**src/rtl/atm_auth_ctrl.sv**
```systemverilog
// ATM authentication controller: scans the user table over a synchronous
// read port, returns a coded verdict, tracks wrong-PIN streaks with card
// lockout, and holds an authenticated session until logout or timeout.
module atm_auth_ctrl #(
  parameter int N_USERS   = 16,
  parameter int CARD_W    = 10,
  parameter int PIN_W     = 11,
  parameter int MAX_TRIES = 3,
  parameter int TIMEOUT   = 1024,
  parameter int IDX_W     = $clog2(N_USERS)
) (
  input  logic               clk,
  input  logic               rst_n,
  input  logic               req_valid,
  output logic               req_ready,
  input  logic [CARD_W-1:0]  req_card,
  input  logic [PIN_W-1:0]   req_pin,
  output logic [IDX_W-1:0]   tbl_addr,
  input  logic [CARD_W-1:0]  tbl_card,
  input  logic [PIN_W-1:0]   tbl_pin,
  output logic               resp_valid,
  input  logic               resp_ready,
  output logic [1:0]         resp_code,
  output logic [IDX_W-1:0]   resp_idx,
  output logic               session_active,
  output logic [IDX_W-1:0]   session_idx,
  input  logic               activity,
  input  logic               logout,
  input  logic               unlock_valid,
  input  logic [IDX_W-1:0]   unlock_idx,
  output logic [N_USERS-1:0] lock_map
);

  localparam int CW = $clog2(MAX_TRIES + 1);
  localparam int TW = $clog2(TIMEOUT);
  localparam logic [TW-1:0]    T_LAST   = TW'(TIMEOUT - 1);
  localparam logic [IDX_W-1:0] IDX_LAST = IDX_W'(N_USERS - 1);
  localparam logic [CW-1:0]    TRIES_LK = CW'(MAX_TRIES);

  typedef enum logic [1:0] {IDLE, SCAN, RESP, SESSION} state_t;
  typedef enum logic [1:0] {C_OK = 2'b00, C_BAD_PIN = 2'b01,
                            C_NO_CARD = 2'b10, C_LOCKED = 2'b11} code_t;

  state_t              state, next_state;
  logic [CARD_W-1:0]   lat_card;
  logic [PIN_W-1:0]    lat_pin;
  logic                cmp_vld;
  logic [IDX_W-1:0]    cmp_idx;
  logic [TW-1:0]       timer;
  logic [CW-1:0]       fail_cnt, fcnt_nxt, tries;
  logic [IDX_W-1:0]    fail_idx, fidx_nxt;
  logic [N_USERS-1:0]  lock_nxt;
  logic                ready_q;
  logic                card_hit;
  code_t               v_code;

  // cmp_idx tracks the address whose table data is on tbl_card/tbl_pin now
  assign card_hit = cmp_vld && (tbl_card == lat_card);

  // State register
  always_ff @(posedge clk or negedge rst_n) begin
    if (!rst_n) state <= IDLE;
    else        state <= next_state;
  end

  // Next-state logic
  always_comb begin
    next_state = state;
    unique case (state)
      IDLE:    if (req_valid && req_ready) next_state = SCAN;
      SCAN:    if (card_hit || (cmp_vld && cmp_idx == IDX_LAST)) next_state = RESP;
      RESP:    if (resp_ready) next_state = (resp_code == C_OK) ? SESSION : IDLE;
      SESSION: if (logout || (timer == T_LAST && !activity)) next_state = IDLE;
      default: next_state = IDLE;
    endcase
  end

  // Outputs decoded from state
  always_comb begin
    req_ready      = ready_q;
    resp_valid     = (state == RESP);
    session_active = (state == SESSION);
  end

  // Verdict and lock/fail-counter update; unlock is applied last so it wins
  always_comb begin
    v_code   = C_NO_CARD;
    lock_nxt = lock_map;
    fcnt_nxt = fail_cnt;
    fidx_nxt = fail_idx;
    tries    = '0;
    if (state == SCAN && card_hit) begin
      if (lock_map[cmp_idx]) begin
        v_code = C_LOCKED;
      end else if (tbl_pin == lat_pin) begin
        v_code = C_OK;
        if (fail_idx == cmp_idx) fcnt_nxt = '0;
      end else begin
        tries    = (fail_idx == cmp_idx) ? fail_cnt + 1'b1 : CW'(1);
        fidx_nxt = cmp_idx;
        if (tries == TRIES_LK) begin
          lock_nxt[cmp_idx] = 1'b1;
          fcnt_nxt          = '0;
          v_code            = C_LOCKED;
        end else begin
          fcnt_nxt = tries;
          v_code   = C_BAD_PIN;
        end
      end
    end
    if (unlock_valid) begin
      lock_nxt[unlock_idx] = 1'b0;
      if (fail_idx == unlock_idx) fcnt_nxt = '0;
    end
  end

  // Datapath registers: request latch, scan address, verdict, session timer
  always_ff @(posedge clk or negedge rst_n) begin
    if (!rst_n) begin
      ready_q     <= 1'b0;
      lat_card    <= '0;
      lat_pin     <= '0;
      tbl_addr    <= '0;
      cmp_vld     <= 1'b0;
      cmp_idx     <= '0;
      resp_code   <= '0;
      resp_idx    <= '0;
      session_idx <= '0;
      timer       <= '0;
      fail_cnt    <= '0;
      fail_idx    <= '0;
      lock_map    <= '0;
    end else begin
      ready_q  <= (next_state == IDLE);
      lock_map <= lock_nxt;
      fail_cnt <= fcnt_nxt;
      fail_idx <= fidx_nxt;
      unique case (state)
        IDLE: if (req_valid && req_ready) begin
          lat_card <= req_card;
          lat_pin  <= req_pin;
          tbl_addr <= '0;
          cmp_vld  <= 1'b0;
        end
        SCAN: if (next_state == SCAN) begin
          tbl_addr <= tbl_addr + 1'b1;
          cmp_idx  <= tbl_addr;
          cmp_vld  <= 1'b1;
        end else begin
          resp_code <= v_code;
          resp_idx  <= card_hit ? cmp_idx : '0;
          cmp_vld   <= 1'b0;
        end
        RESP: if (resp_ready && resp_code == C_OK) begin
          session_idx <= resp_idx;
          timer       <= '0;
        end
        SESSION: timer <= activity ? '0 : timer + 1'b1;
        default: ;
      endcase
    end
  end

endmodule

```
**config.mk**
```make
export PLATFORM = ihp-sg13g2
export DESIGN_NAME = atm_auth_ctrl
export DESIGN_NICKNAME = d
export VERILOG_FILES = /design/src/rtl/atm_auth_ctrl.sv
export SDC_FILE = /design/constraint.sdc
export NUM_CORES = 1
export LEC_CHECK = 0
export BUFFER_PORTS_ARGS = -buffer_cell sg13g2_buf_4
export CORE_MARGIN = 30
export CORE_UTILIZATION = 33
export CTS_CLUSTER_DIAMETER = 80
export DETAILED_ROUTE_END_ITERATION = 12
export PLACE_DENSITY = 0.53
export SLEW_MARGIN = 20
export SYNTH_ARGS = -nofsm -noshare
export SYNTH_HDL_FRONTEND = slang
export SYNTH_SLANG_ARGS = --single-unit
```
**constraint.sdc**
```tcl
create_clock -name clk -period 1.5 [get_ports clk]
set_input_delay 0.075 -clock clk [delete_from_list [all_inputs] [get_ports clk]]
set_output_delay 0.075 -clock clk [all_outputs]
set_load 0.02 [all_outputs]
```
* Word level (Yosys, flattened, before mapping)
Cells that the tools add are included.
** Storage, ports and cells
- Register bits :: 75
- Word-level logic and storage cells :: 104
- Output and inout port bits :: 33
- Bits of input ports :: 53
** Operators by class
- Eq/ne operators :: 14
- Mux-type cells :: 39
- $lt $le $gt $ge :: 4
- Bitwise logic cells :: 6
- Add/subtract/negate cells :: 3
- Reductions and logical operators :: 24
** Operator list (number)
- 16-bit 2-to-1 mux :: 5
- 2-bit 2-to-1 mux :: 17
- 10-bit 2-to-1 mux :: 2
- 10-bit case mux with 2 select lines :: 1
- 16-bit bitwise AND :: 1
- 16-bit NOT :: 1
- 16-bit bitwise OR :: 1
- 4-bit 2-to-1 mux :: 3
- 2-bit AND reduction :: 6
- 11-bit == test :: 1
- 10-bit by 1-bit adder with 10-bit output (second input constant) :: 1
- 10-bit == test :: 1
- 10-bit == test (second input constant) :: 1
- 4-bit by 5-bit less-than comparator with 1-bit output (second input constant) :: 2
- 1-bit demux with 4-bit select :: 2
- 4-bit == test :: 2
- 4-bit by 1-bit >= comparator with 1-bit output (second input constant) :: 2
- 1-bit logical AND :: 8
- 2-bit case mux with 4 select lines :: 1
- 4-bit case mux with 2 select lines :: 1
- 2-bit == test (second input constant) :: 3
- 2-bit zero test :: 3
- 3-bit AND reduction :: 2
- 1-bit 2-to-1 mux :: 5
- other kinds (12) :: 18

* Longest topological paths before layout
- Depth in word-level cells :: 11
- Depth in mapped cells :: 9

* Worst setup path after synthesis
No wires, ideal clock.
- Path type :: register -> register
- Start :: register cmp_idx[0]
- End :: register lock_map[0]
- Path slack :: 0.157 ns
- Stages on the path, launching flop included :: 8
- Data required time :: 1.360 ns
- Library setup time :: 0.140 ns
- Data arrival time :: 1.203 ns
- Path buffers :: 2
- Cells stage by stage :: dfrbpq_1 > buf_8 > xnor2_1 > and4_1 > and3_1 > buf_4 > nand4_1 > a221oi_1
** Between the ends
- Word-level cells in the longest chain between the ends :: 11
** RTL lines
- from (decl) :: line 48 : logic [IDX_W-1:0] cmp_idx;
- from (signal assigned) :: line 147 : cmp_idx <= tbl_addr;
- 4-bit by 5-bit less-than comparator with 1-bit output (implied by the code) / 4-bit by 1-bit >= comparator with 1-bit output (equally long branches) :: line 102 : lock_nxt[cmp_idx] = 1'b1;
- 1-bit logical AND (implied by the code) :: line 102
- 1-bit 2-to-1 mux (implied by the code) :: line 102
- 1-bit demux with 4-bit select :: line 102
- 16-bit bitwise OR (no source line)
- 16-bit 2-to-1 mux :: line 101 : if (tries == TRIES_LK) begin
- 16-bit 2-to-1 mux :: line 95 : end else if (tbl_pin == lat_pin) begin
- 16-bit 2-to-1 mux * :: line 93 : if (lock_map[cmp_idx]) begin
- 16-bit 2-to-1 mux * :: line 92 : if (state == SCAN && card_hit) begin
- 16-bit bitwise AND (no source line)
- 16-bit 2-to-1 mux * :: line 111 : if (unlock_valid) begin
- via lock_nxt[0] :: line 52 : logic [N_USERS-1:0] lock_nxt;
- to (signal assigned) :: line 135 : lock_map <= lock_nxt;
- to (decl) :: line 31 : output logic [N_USERS-1:0] lock_map
Mark *: on every way through the listed nets, which the timed path passes. The rest lies on a longest branch. The select of a mux whose other input is x is not followed.
A chain may end at the register's enable or synchronous reset.

* Final worst setup path
- Start :: register cmp_idx[0]
- End :: register lock_map[13]
Same word-level chain as after synthesis.

==> flow_metrics.tcl <==
set metrics [dict create \
    outcome "complete, but fails checks" \
    violated_checks "max-fanout violations" \
    synth_seq_cells 75 \
    tritoncts.num_buffers 17 \
    finalWeightedCongestion 0.513 \
    maxCapViolations 0 \
    timing.setup.tns_ns 0 \
    flow.area_growth_from_synthesis_pct 35.6 \
    timing.final.hold_violations 0 \
    timing.critical_path.arrival_ns 1.55 \
    yosysWarningCount 1 \
    die_width_um 208 \
    slew_violations 0 \
    root_buffer "sg13g2_buf_8" \
    setup_viol 0 \
    metal3RoutedLength_um 7260 \
    max_stage_delay_on_crit_path_ns 0.27 \
    ir_drop_mv 9.10 \
    detailed_route_drc_error_count 0 \
    wl_metal2_um 8870 \
    cp_cell_sequence "xnor2_1 > and4_1 > and3_1 > buf_1 > nand4_1 > a21oi_1" \
    portBuffers 85 \
    grt_start_max_net_pins 17 \
    antenna_found_initial 0 \
    number_of_max_fanout_violations_in_the_final_report 1 \
    synthDominantCellAreaShare_pct 51.0 \
    ctsLongestPathBuffers 2 \
    clk_latency_ns 0.30 \
    crit_path_max_fanout 8 \
    r2r_start "cmp_idx[0]" \
    placeableCoreArea_um2 21700 \
    holdPathStages 4 \
    final.setup_skew_ns 0.00498 \
    yosys.cell_types.count 30 \
    worst-slew-pin-transition_ns 0.272 \
    path_clk_slew_ns 0.03 \
    max_freq_mhz 721 \
    rsz0062_at_grt "no" \
    period_needed_ns 1.39 \
    cts_htree_levels 4 \
    pin_count 86 \
    length_of_the_first_detailed_routing_pass_in_iterations 4 \
    drt-vias-per-instance 5.96 \
    syn-mean-instance-area_um2 18.0 \
    post-dp-hpwl_um 13400 \
    min-delay-start "unlock_idx[2]" \
    worst_hold_slack_ns 0.0551 \
    worst-setup-path-type "reg2reg" \
    reg2reg_to "lock_map[13]" \
    num-nets-final 604 \
    critPathLaunchType "register" \
    syn-num-nets 453 \
    share_of_the_yosys_chip_area_belonging_to_registers_pct 51.0 \
    timing.hold.worst_endpoint "lock_map[15]" \
    grt_overflow 0 \
    synth_area_um2 7210 \
    cp-end-kind "register" \
    first_iter_violations 144 \
    relSlewSlack_pct 89.2 \
    ys_top_cells_by_area "sg13g2_dfrbpq_1 (51%), sg13g2_mux2_1 (9.1%), sg13g2_nand4_1 (3.9%), sg13g2_xnor2_1 (3.4%), sg13g2_xor2_1 (3.2%)" \
    worst_path_max_delay_cell "sg13g2_dfrbpq_1" \
    dr_total_vias 3302 \
    timing.reg2reg.setup_slack_ns 0.11 \
    final.period_utilization_pct 92.5 \
    p_leak_nw 829 \
    diodes_inserted 0 \
    die_area_um2 43200 \
    worst_hold_path_type "in2reg" \
    cts_tree "done" \
    tap-cell-count 0 \
    die_h_um 208 \
    cellPowerDensity_nw_per_um2 801 \
    worstPathRequired_ns 1.66 \
    drt-wirelength-per-cell_um 29.4 \
    antenna_violating_nets_post_route 0 \
    yosys_most_used_dff "sg13g2_dfrbpq_1" \
    first_global_vias 3552 \
    report.power.total_w 0.00783 \
    rows 39 \
    clock_sinks 75 \
    worst-r2r-cell-count 6 \
    grt_pass1_wl_um 24400 \
    finalWirelength_um 16300 \
    syn_inst 400 \
    metal4WireLength_um 151 \
    grt_util_all_layers_pct 5.16 \
    initial_core_util_pct 33.2 \
    layout-drive-gt1-share_pct 20.8 \
    synth_top_area_cell "sg13g2_dfrbpq_1" \
]
## critical path: cells and delay by family, from the launching register on
| kind | cells | cell delay (ns) |
|---|---|---|
| AND/OR/NAND/NOR | 3 | 0.54 |
| flip-flops | 1 | 0.27 |
| buffers and inverters | 1 | 0.18 |
| XOR/XNOR | 1 | 0.14 |
| AO/OA/AOI/OAI | 1 | 0.11 |
## where the power goes
part	switching, W	internal [W]
Sequential	0.000280	0.00347
Clock	0.000668	0.00160
Combinational	0.000834	0.000969
Total	0.00178	0.00604
## routing by layer
| metal | vias up | GRT usage, % | share of wire, % |
|---|---|---|---|
| Metal2 | 1501 | 12.6 | 54 |
| Metal4 | 0 | 0 | 0.93 |
| Metal5 | - | 0 | 0 |
| Metal1 | 1759 | - | - |
| Metal3 | 42 | 8.47 | 45 |
## worst max path at each step
stage / start / end / slack [ns] / cells past startpoint
floorplan: cmp_idx[0] / lock_map[0] / 0.16 / 7
global placement: cmp_idx[1] / cmp_idx[0] / 0.05 / 7
detailed placement: cmp_idx[0] / cmp_idx[0] / 0.05 / 6
CTS: cmp_idx[1] / cmp_idx[0] / 0.01 / 7
global route: lat_card[7] / lock_map[6] / 0.002 / 5
finish: cmp_idx[0] / lock_map[13] / 0.11 / 6
## per-stage QoR
stage	cell area (µm²)	utilization [%]	setup WS, ns	cells
after floorplan	7210	-	0.157	400
after global routing	9770	45.0	0.00173	554
after detailed placement	8590	39.5	0.0461	507
after global placement	8590	39.5	0.0519	507
final	9770	45.0	0.112	554
after CTS	9750	44.9	0.0144	553
## logic make-up (layout without fill, tap and decap cells)
| family | count (synthesis) | count (layout) | share of synthesized area, % |
|---|---|---|---|
| flip-flops | 75 | 75 | 51.0 |
| AND/OR/NAND/NOR | 144 | 144 | 18.5 |
| AO/OA/AOI/OAI | 51 | 51 | 7.17 |
| XOR/XNOR | 33 | 33 | 6.65 |
| multiplexers | 40 | 40 | 11.2 |
| buffers and inverters | 57 | 211 | 5.59 |
## cell usage in the layout, fill, tap and decap left out, drive strengths merged, types with 9 or more instances in the layout
cell,count
nand2b,9
nand3,17
nand2,21
dlygate4sd3,24
nand4,26
buf,148
xnor2,17
and2,14
o21ai,20
xor2,16
dfrbpq,75
inv,39
nor2,29
mux2,36
a21oi,17
## state kept, by name (all words and copies together), names as in the netlist, 2 cells and up
| register | flops |
|---|---|
| cmp_idx | 4 |
| fail_cnt | 2 |
| fail_idx | 4 |
| lat_card | 10 |
| lat_pin | 11 |
| lock_map | 16 |
| resp_code | 2 |
| resp_idx | 4 |
| session_idx | 4 |
| state | 2 |
| tbl_addr | 4 |
| timer | 10 |
## layout make-up
type | instances | area (µm²)
clock buffers | 17 | 749
multi-input cells | 268 | 3140
inverters | 34 | 185
repair buffers | 155 | 2000
flip-flops and latches | 75 | 3670
clock inverters | 5 | 27.2
fillers | 1249 | 11900
## synthesized netlist by cell type (6+ instances only)
cell type / n
sg13g2_mux2_1: 36
sg13g2_and2_1: 14
sg13g2_a221oi_1: 7
sg13g2_a21oi_1: 17
sg13g2_nor2_1: 29
sg13g2_buf_1: 14
sg13g2_buf_2: 6
sg13g2_xnor2_1: 17
sg13g2_nand2b_1: 9
sg13g2_nand2_1: 21
sg13g2_nand4_1: 26
sg13g2_o21ai_1: 20
sg13g2_or3_1: 7
sg13g2_inv_1: 34
sg13g2_xor2_1: 16
sg13g2_nand3_1: 17
sg13g2_dfrbpq_1: 75
## timing repair
action	in CTS	in global routing
setup endpoints to repair	0	27
resized for setup	0	2
setup buffers	0	1
hold buffers	24	0
hold endpoints to repair	24	0
Power figures use the tool's default switching activity.
